File: src/rtl/alu_exec_pkg.sv
// Shared opcode constants and state encoding for the execute-stage ALU.
package alu_exec_pkg;

  localparam logic [3:0] ALU_AND = 4'b0000;
  localparam logic [3:0] ALU_OR  = 4'b0001;
  localparam logic [3:0] ALU_ADD = 4'b0010;
  localparam logic [3:0] ALU_SUB = 4'b0110;
  localparam logic [3:0] ALU_CMP = 4'b0111;
  localparam logic [3:0] ALU_MUL = 4'b1000;

  localparam logic [2:0] CMP_LT = 3'b000;
  localparam logic [2:0] CMP_GT = 3'b001;
  localparam logic [2:0] CMP_NE = 3'b100;
  localparam logic [2:0] CMP_GE = 3'b101;

  typedef enum logic {IDLE, MUL} state_t;

endpackage

File: src/rtl/alu_exec_if.sv
// Request/response bundle between the pipeline and the execute-stage ALU.
interface alu_exec_if #(parameter int WIDTH = 32);

  logic             valid_i;
  logic [WIDTH-1:0] src1_i;
  logic [WIDTH-1:0] src2_i;
  logic [3:0]       ALUCtrl_i;
  logic [2:0]       bonus_ctrl_i;
  logic             ready_o;
  logic             valid_o;
  logic [WIDTH-1:0] result_o;
  logic             zero_o;

  modport master (
    output valid_i, src1_i, src2_i, ALUCtrl_i, bonus_ctrl_i,
    input  ready_o, valid_o, result_o, zero_o
  );

  modport slave (
    input  valid_i, src1_i, src2_i, ALUCtrl_i, bonus_ctrl_i,
    output ready_o, valid_o, result_o, zero_o
  );

endinterface

File: src/rtl/shift_add_mul.sv
// Iterative shift-add multiplier, one multiplier bit per step, WIDTH steps total.
module shift_add_mul #(
  parameter int WIDTH = 32
) (
  input  logic             clk_i,
  input  logic             rst_i,
  input  logic             start,
  input  logic             step,
  input  logic [WIDTH-1:0] src_a,
  input  logic [WIDTH-1:0] src_b,
  output logic             done,
  output logic [WIDTH-1:0] product
);

  localparam int CW = (WIDTH > 1) ? $clog2(WIDTH) : 1;

  logic [WIDTH-1:0] mcand_reg;
  logic [WIDTH-1:0] mplier_reg;
  logic [WIDTH-1:0] acc_reg;
  logic [CW-1:0]    cnt_reg;
  logic [WIDTH-1:0] acc_next;

  assign acc_next = acc_reg + (mplier_reg[0] ? mcand_reg : '0);
  // The final iteration's add is folded into the product so the result lands on the same edge.
  assign done     = step && (cnt_reg == CW'(WIDTH - 1));
  assign product  = acc_next;

  always_ff @(posedge clk_i or negedge rst_i) begin
    if (!rst_i) begin
      mcand_reg  <= '0;
      mplier_reg <= '0;
      acc_reg    <= '0;
      cnt_reg    <= '0;
    end else if (start) begin
      mcand_reg  <= src_a;
      mplier_reg <= src_b;
      acc_reg    <= '0;
      cnt_reg    <= '0;
    end else if (step) begin
      acc_reg    <= acc_next;
      mcand_reg  <= mcand_reg << 1;
      mplier_reg <= mplier_reg >> 1;
      cnt_reg    <= cnt_reg + CW'(1);
    end
  end

endmodule

File: src/rtl/alu_exec_unit.sv
// Execute-stage ALU: single-cycle logic/arith/compare plus a stalling multi-cycle multiply.
module alu_exec_unit
  import alu_exec_pkg::*;
#(
  parameter int WIDTH = 32
) (
  input  logic       clk_i,
  input  logic       rst_i,
  alu_exec_if.slave  bus
);

  state_t           state_reg;
  state_t           state_next;
  logic [WIDTH-1:0] result_reg;
  logic [WIDTH-1:0] result_next;
  logic             zero_reg;
  logic             valid_reg;
  logic             result_load;
  logic             mul_start;
  logic             mul_step;
  logic             mul_done;
  logic [WIDTH-1:0] mul_product;
  logic [WIDTH-1:0] alu_result;
  logic             cmp_bit;
  logic             lt;
  logic             accept;

  assign bus.ready_o  = (state_reg == IDLE);
  assign bus.valid_o  = valid_reg;
  assign bus.result_o = result_reg;
  assign bus.zero_o   = zero_reg;
  assign accept       = bus.valid_i && bus.ready_o;
  assign mul_step     = (state_reg == MUL);
  assign lt           = $signed(bus.src1_i) < $signed(bus.src2_i);

  always_comb begin
    cmp_bit = lt;
    case (bus.bonus_ctrl_i)
      CMP_GT:  cmp_bit = $signed(bus.src1_i) > $signed(bus.src2_i);
      CMP_NE:  cmp_bit = bus.src1_i != bus.src2_i;
      CMP_GE:  cmp_bit = !lt;
      default: cmp_bit = lt;
    endcase
  end

  always_comb begin
    alu_result = '0;
    case (bus.ALUCtrl_i)
      ALU_AND: alu_result = bus.src1_i & bus.src2_i;
      ALU_OR:  alu_result = bus.src1_i | bus.src2_i;
      ALU_ADD: alu_result = bus.src1_i + bus.src2_i;
      ALU_SUB: alu_result = bus.src1_i - bus.src2_i;
      ALU_CMP: alu_result = WIDTH'(cmp_bit);
      default: alu_result = '0;
    endcase
  end

  shift_add_mul #(.WIDTH(WIDTH)) u_mul (
    .clk_i   (clk_i),
    .rst_i   (rst_i),
    .start   (mul_start),
    .step    (mul_step),
    .src_a   (bus.src1_i),
    .src_b   (bus.src2_i),
    .done    (mul_done),
    .product (mul_product)
  );

  always_comb begin
    state_next  = state_reg;
    mul_start   = 1'b0;
    result_load = 1'b0;
    result_next = alu_result;
    case (state_reg)
      IDLE: begin
        if (accept) begin
          if (bus.ALUCtrl_i == ALU_MUL) begin
            mul_start  = 1'b1;
            state_next = MUL;
          end else begin
            result_load = 1'b1;
          end
        end
      end
      MUL: begin
        // Requests are ignored here; ready_o is low so nothing is accepted.
        if (mul_done) begin
          result_load = 1'b1;
          result_next = mul_product;
          state_next  = IDLE;
        end
      end
      default: state_next = IDLE;
    endcase
  end

  always_ff @(posedge clk_i or negedge rst_i) begin
    if (!rst_i) begin
      state_reg  <= IDLE;
      result_reg <= '0;
      zero_reg   <= 1'b0;
      valid_reg  <= 1'b0;
    end else begin
      state_reg <= state_next;
      valid_reg <= result_load;
      if (result_load) begin
        result_reg <= result_next;
        zero_reg   <= (result_next == '0);
      end
    end
  end

endmodule
File: src/flat_wrapper.sv
// flat-port wrapper written by rule: the top's interface ports become plain ports
module alu_exec_unit_flat import alu_exec_pkg::*;
#(
  parameter int WIDTH = 32
)
  (clk_i, rst_i, bus_valid_i, bus_src1_i, bus_src2_i, bus_ALUCtrl_i, bus_bonus_ctrl_i, bus_ready_o, bus_valid_o, bus_result_o, bus_zero_o);
  alu_exec_if #(.WIDTH(WIDTH)) bus_i ();
  input  logic clk_i;
  input  logic rst_i;
  input wire logic [$bits(bus_i.valid_i)-1:0] bus_valid_i;
  input wire logic [$bits(bus_i.src1_i)-1:0] bus_src1_i;
  input wire logic [$bits(bus_i.src2_i)-1:0] bus_src2_i;
  input wire logic [$bits(bus_i.ALUCtrl_i)-1:0] bus_ALUCtrl_i;
  input wire logic [$bits(bus_i.bonus_ctrl_i)-1:0] bus_bonus_ctrl_i;
  output wire logic [$bits(bus_i.ready_o)-1:0] bus_ready_o;
  output wire logic [$bits(bus_i.valid_o)-1:0] bus_valid_o;
  output wire logic [$bits(bus_i.result_o)-1:0] bus_result_o;
  output wire logic [$bits(bus_i.zero_o)-1:0] bus_zero_o;
  assign bus_i.valid_i = bus_valid_i;
  assign bus_i.src1_i = bus_src1_i;
  assign bus_i.src2_i = bus_src2_i;
  assign bus_i.ALUCtrl_i = bus_ALUCtrl_i;
  assign bus_i.bonus_ctrl_i = bus_bonus_ctrl_i;
  assign bus_ready_o = bus_i.ready_o;
  assign bus_valid_o = bus_i.valid_o;
  assign bus_result_o = bus_i.result_o;
  assign bus_zero_o = bus_i.zero_o;
  alu_exec_unit #(.WIDTH(WIDTH)) u_core (.clk_i(clk_i), .rst_i(rst_i), .bus(bus_i));
endmodule
File: config.mk
export PLATFORM = ihp-sg13g2
export DESIGN_NAME = alu_exec_unit_flat
export DESIGN_NICKNAME = d
export VERILOG_FILES = /design/src/rtl/alu_exec_pkg.sv /design/src/rtl/alu_exec_if.sv /design/src/rtl/shift_add_mul.sv /design/src/rtl/alu_exec_unit.sv /design/src/flat_wrapper.sv
export SDC_FILE = /design/constraint.sdc
export NUM_CORES = 1
export LEC_CHECK = 0
export ABC_CLOCK_PERIOD_IN_PS = 7200
export BUFFER_PORTS_ARGS = -buffer_cell sg13g2_buf_2
export CAP_MARGIN = 25
export CORE_MARGIN = 20
export CORE_UTILIZATION = 25
export CTS_CLUSTER_SIZE = 7
export DETAILED_ROUTE_END_ITERATION = 10
export PLACE_DENSITY = 0.5
export SYNTH_ARGS = -nofsm -noshare
export SYNTH_HDL_FRONTEND = slang
export SYNTH_SLANG_ARGS = --single-unit
export TNS_END_PERCENT = 1
File: constraint.sdc
create_clock -name clk_i -period 7.2 [get_ports clk_i]
set_input_delay 1.44 -clock clk_i [delete_from_list [all_inputs] [get_ports clk_i]]
set_output_delay 1.44 -clock clk_i [all_outputs]
set_load 0.05 [all_outputs]
==> results.yml, run 1 <==
synthesis:
  synth_compound_area_share_pct: 23.52
  synth_area_mm2: 0.02436
  ys_seq_area_share_pct: 27.35
  syn_avg_cell_area_um2: 12.08
  synth-xor-area-share_pct: 6.973
  synth.area.mux_share_pct: 1.862
  yosysMostFrequentCell: "nand2_1"
  synth_comb_area_leader: "simple AND/OR/NAND/NOR gates"
  yosys_warnings: 1
  ys_top_cells_by_count: "nand2_1, buf_1, o21ai_1"
  synth_area_leaders: "dfrbpq_1, nand2_1, o21ai_1"
  synth_cells: 2016
  yosys.area_share.simple_pct: 29.14
  synth-seq-cells: 136
  ys_types: 33
  synthFlopType: "dfrbpq_1"
  synth_top_area_cell: "dfrbpq_1"
  syn_nets: 2090
  yosysTopAreaCellShare_pct: 27.35
sta:
  slew_headroom_pct: 75.72
  fin_crit_sh_pct: 63.17
  fin_worst_skew_ns: 0.01421
  slew_violations: 0
  worst_pin_slew_ns: 0.6089
  timing.fmax_mhz: 219.9
  drv_fanout: 1
  fin_crit_ns: 4.548
  setup_viol: 0
  rsz0062_at_grt: "no"
  finalSetupTns_ns: 0
  hold_viol: 0
floorplanning:
  die_width_um: 352.2
  tap_cells: 0
  die_area_mm2: 0.1240
  start_util_pct: 25.54
  fp.dieH_um: 352.2
  rows: 81
  io_pins: 109
  core_area_mm2: 0.09538
hold_path:
  hp-class: "reg2reg"
power_and_ir_drop:
  power.density_mw_per_mm2: 152.3
  seq_power_share_pct: 38.3
  swShare_pct: 31.59
  ir_worst_vdd_mv: 4.448
  clockPowerShare_pct: 33.5
  leakage_nw: 4402
  p_int_mw: 2.769
  power_switching_mw: 1.280
  combinationalPowerShare_pct: 28.2
clock_tree:
  ctsResizeCount: 0
  hold_buffers: 0
  cts.clk_slew.worst_paths_ns: 0.02
  cts_buffers: 49
  tritoncts: "built"
  clock-sinks: 136
  cts_root_buf: "buf_16"
  post-cts-setup-buffers: 0
  htreeDepth: 5
  insertion_delay_ns: 0.31
  clk_path_buf_depth: 3
drt:
  vias_per_cell: 6.914
  first_iter_violations: 855
  finalWirelength_mm: 71.76
  wire_per_inst_um: 34.55
  vias: 14360
  drtAntennaViolNets: 0
  drt-pass1-iter-count: 5
  drc_errors: 0
layout:
  multiInputGateArea_mm2: 0.01498
  n_antenna_cell: 0
  fin_util_pct: 27.89
  seq_area_mm2: 0.006662
  fill_cells: 6664
  syn2layout_area_growth_pct: 9.221
  final_nets: 2145
  drive_above_1_share_pct: 8.137
worst_setup_path:
  arrival_ns: 4.71
  criticalPathCategory: "in2reg"
  cp_max_fo: 8
  cp-start-kind: "primary input"
  endpoint_kind: "flip-flop"
  worstPathRequired_ns: 7.36
placement:
  post-dp-hpwl_mm: 58.82
  gp_congestion: 0.5165
  port_buffers: 108
global_route:
  grt_pass1_vias: 14320
  antenna_found_initial: 0
  grt.overflow.total: 0
  grt_start_max_net_pins: 17
  grt_usage_pct: 7.492
  grt_pass1_wl_mm: 105.9
run_status:
  status: "finished, violations left"
  violations: "max-fanout violations"
run:
  cap_violations: 0
## power by group through the flow
stage	sequential [mW]	clock [mW]	combinational, mW
final	1.55	1.36	1.14
after global routing	1.59	1.41	1.26
after CTS	1.56	1.37	1.14
after detailed placement	1.56	0	1.13
after global placement	1.56	0	1.12
after floorplan	1.54	0	0.811
## stage by stage
stage                     cell area (um2)  instances  hold slack [ns]  total power, mW  worst slack, ns
after global placement              24340       2020           0.2755            2.685            2.443
final                               26610       2077           0.2787            4.053            2.652
after global routing                26610       2077           0.2961            4.248            2.454
after detailed placement            24340       2020           0.2760            2.697            2.372
after floorplan                     24360       2016           0.2661            2.354            3.262
after CTS                           26610       2077           0.2814            4.063            2.692
## per-layer routing
layer,share of wire (%),wire length [um],track usage (%)
Metal3,52,37120,13.92
Metal5,0,0,0
Metal2,44,31910,16.05
Metal4,3.8,2719,0.1501
## layout make-up
type	instances	share of cell area, %
Timing Repair Buffer	277	8.292
Clock inverter	8	0.1637
Sequential cell	136	25.04
Multi-Input combinational cell	1517	56.31
Clock buffer	49	8.354
Inverter	90	1.841
## cell families (layout without fill, tap and decap cells)
logic type             count (synthesis)  in the layout
flip-flops                           136            136
buffers and inverters                363            424
AO/OA/AOI/OAI                        548            548
AND/OR/NAND/NOR                      827            827
XOR/XNOR                             117            117
multiplexers                          25             25
## worst max-delay path, cell delays in order
cell,delay [ns]
buf_2,0.07
buf_1,0.16
nor2b_1,0.16
a221oi_1,0.13
or4_1,0.27
a221oi_1,0.23
nor4_2,0.15
or4_1,0.26
a21oi_1,0.20
a221oi_1,0.15
nor4_2,0.30
mux2_1,0.23
a221oi_1,0.20
nand4_1,0.28
nor4_1,0.22
nand4_1,0.15
o21ai_1,0.10
## cells in the final DEF, fill, tap and decap left out, types with 88 or more instances in the layout
cell type,count
a21oi_1,102
a22oi_1,105
buf_1,169
buf_2,108
dfrbpq_1,136
inv_1,98
nand2_1,289
nand3_1,88
nor2_1,143
o21ai_1,225
## final timing paths
check                                            from                           to  slack (ns)  depth (start not counted)
setup / recovery                        bus_src2_i[0]            u_core.bus.zero_o        2.65                         17
hold / removal                u_core.bus.result_o[22]      u_core.bus.result_o[22]        0.28                          2
setup reg to reg           u_core.u_mul.mplier_reg[0]      u_core.bus.result_o[31]        3.53                         17
hold reg to reg               u_core.bus.result_o[22]      u_core.bus.result_o[22]        0.28                          2
max in group asynchronous                       rst_i    u_core.u_mul.mcand_reg[9]        4.36                          8
min in group asynchronous                       rst_i  u_core.u_mul.mplier_reg[28]        1.35                          1
Note: power is estimated with default switching activity, not from simulation.
==> run 2: changes to the inputs <==
ABC_CLOCK_PERIOD_IN_PS = 4560   (was 7200)
clock period = 4.56 ns   (was 7.2 ns; I/O delays follow)
==> run 2 against run 1 <==
Against the previous run:
- the run still ends with max-fanout violations unresolved
- first-iteration DRC count rose by 1.4%
- wire length down 0.11%
- hold slack improved by 0.0014 ns
- sequential power increased by 59%
- sequential cell count is the same
- critical path type unchanged
- critical endpoint unchanged
- largest cell class unchanged
- highest routed layer is now Metal5
==> results.yml, run 2 (synthesis results as in run 1) <==
placement:
  port_buffers: 108
  gp_congestion: 0.5178
  post-dp-hpwl_mm: 58.93
  dp_slack_ns: 0.4500
  dpl_cell_area_mm2: 0.02441
sta:
  rsz0062_at_grt: "no"
  layout_setup_ws_ns: 0.7498
  finalSetupTns_ns: 0
  setup_viol: 0
  fin_crit_sh_pct: 83.56
  drv_fanout: 1
  fin_worst_skew_ns: 0.02383
  hold_viol: 0
  hold-worst-slack_ns: 0.2801
  worst_pin_slew_ns: 0.4770
  fin_crit_ns: 3.810
  slew_headroom_pct: 80.98
  slew_violations: 0
  timing.fmax_mhz: 262.5
worst_setup_path:
  arrival_ns: 3.99
  reg2regPathDepth: 19
  reg2reg_from: "u_core.u_mul.mplier_reg[0]"
  endpoint_kind: "flip-flop"
  reg2reg_slack_ns: 1.07
  cp-start-kind: "primary input"
  cp_max_fo: 6
  criticalPathCategory: "in2reg"
  worstPathRequired_ns: 4.74
  timing.rr.end: "u_core.bus.result_o[31]"
hold_path:
  hold_depth: 2
  worst_hold_startpoint: "u_core.bus.result_o[2]"
  hp-class: "reg2reg"
  min_delay_worst_endpoint: "u_core.bus.result_o[2]"
power_and_ir_drop:
  power_mw: 6.397
  power.density_mw_per_mm2: 239.8
  ir_worst_vdd_mv: 5.214
  leakage_nw: 4396
clock_tree:
  clk_path_buf_depth: 3
  cts_root_buf: "buf_16"
  cts_buffers: 49
  post-cts-setup-buffers: 0
  ctsResizeCount: 0
  tritoncts: "built"
  htreeDepth: 5
  clock-sinks: 136
  cts.clk_slew.worst_paths_ns: 0.02
  insertion_delay_ns: 0.31
  hold_buffers: 0
layout:
  mostFrequentLayoutCell: "nand2_1"
  final_cell_mix: "nand2_1, o21ai_1, buf_1, nor2_1, dfrbpq_1"
  fill_cells: 6644
  syn2layout_area_growth_pct: 9.519
  n_antenna_cell: 0
  final_nets: 2155
  drive_above_1_share_pct: 8.098
  postLayoutCellArea_mm2: 0.02668
drt:
  wire_per_inst_um: 34.34
  finalWirelength_mm: 71.68
  vias: 14340
  drc_errors: 0
  vias_per_cell: 6.872
  drt-pass1-iter-count: 5
  first_iter_violations: 867
  drtAntennaViolNets: 0
global_route:
  grt_pass1_wl_mm: 106.1
  grt.overflow.total: 0
  grt_pass1_vias: 14420
  antenna_found_initial: 0
  grt_start_max_net_pins: 17
  grt_usage_pct: 7.499
floorplanning:
  fp.dieH_um: 352.2
  die_width_um: 352.2
  core_area_mm2: 0.09538
  die_area_mm2: 0.1240
  rows: 81
  tap_cells: 0
  io_pins: 109
  start_util_pct: 25.54
run_status:
  violations: "max-fanout violations"
  status: "finished, violations left"
run:
  cap_violations: 0
[run 2: final cells by class]
cell class | count | area (um2) | share of cell area [%]
timing repair buffer | 287 | 2279 | 8.542
clock buffer | 49 | 2223 | 8.331
multi-input combinational | 1517 | 14980 | 56.15
inverter | 90 | 489.9 | 1.836
clock inverter | 8 | 43.55 | 0.1632
sequential | 136 | 6662 | 24.97
[run 2: per-layer routing]
layer	vias to the layer above	wire (um)	GRT usage, %
Metal2	6757	31640	15.82
Metal3	416	37370	14.17
Metal5	-	146	0.03594
Metal1	7159	-	-
Metal4	9	2520	0.05799
[run 2: critical path, stage by stage]
cell	delay, ns
buf_2	0.08
nor2b_1	0.14
a221oi_1	0.13
or4_1	0.28
a221oi_1	0.26
nor4_2	0.16
or4_1	0.26
a21oi_1	0.20
a221oi_1	0.15
nor4_2	0.28
mux2_1	0.23
a221oi_1	0.21
nand4_1	0.22
nor4_1	0.21
nand4_1	0.15
o21ai_1	0.11
[run 2: report_power, final]
| group | total [mW] | internal (mW) | switching [mW] |
|---|---|---|---|
| Clock | 2.14 | 1.56 | 0.572 |
| Sequential | 2.46 | 2.19 | 0.266 |
| Combinational | 1.80 | 0.623 | 1.18 |
[run 2: worst max-delay path by stage]
stage             startpoint                end  depth (start not counted)
6_report       bus_src2_i[0]  u_core.bus.zero_o                         16
5_1_grt        bus_src1_i[0]  u_core.bus.zero_o                         16
3_3_place_gp   bus_src1_i[1]  u_core.bus.zero_o                         16
2_1_floorplan  bus_src2_i[0]  u_core.bus.zero_o                         17
4_1_cts        bus_src2_i[0]  u_core.bus.zero_o                         16
3_5_place_dp   bus_src2_i[0]  u_core.bus.zero_o                         16
[run 2: stage by stage]
stage / instances / util [%]
after floorplan: 2016 / -
after global placement: 2030 / 25.59
after detailed placement: 2030 / 25.59
after CTS: 2087 / 27.97
after global routing: 2087 / 27.97
final: 2087 / 27.97
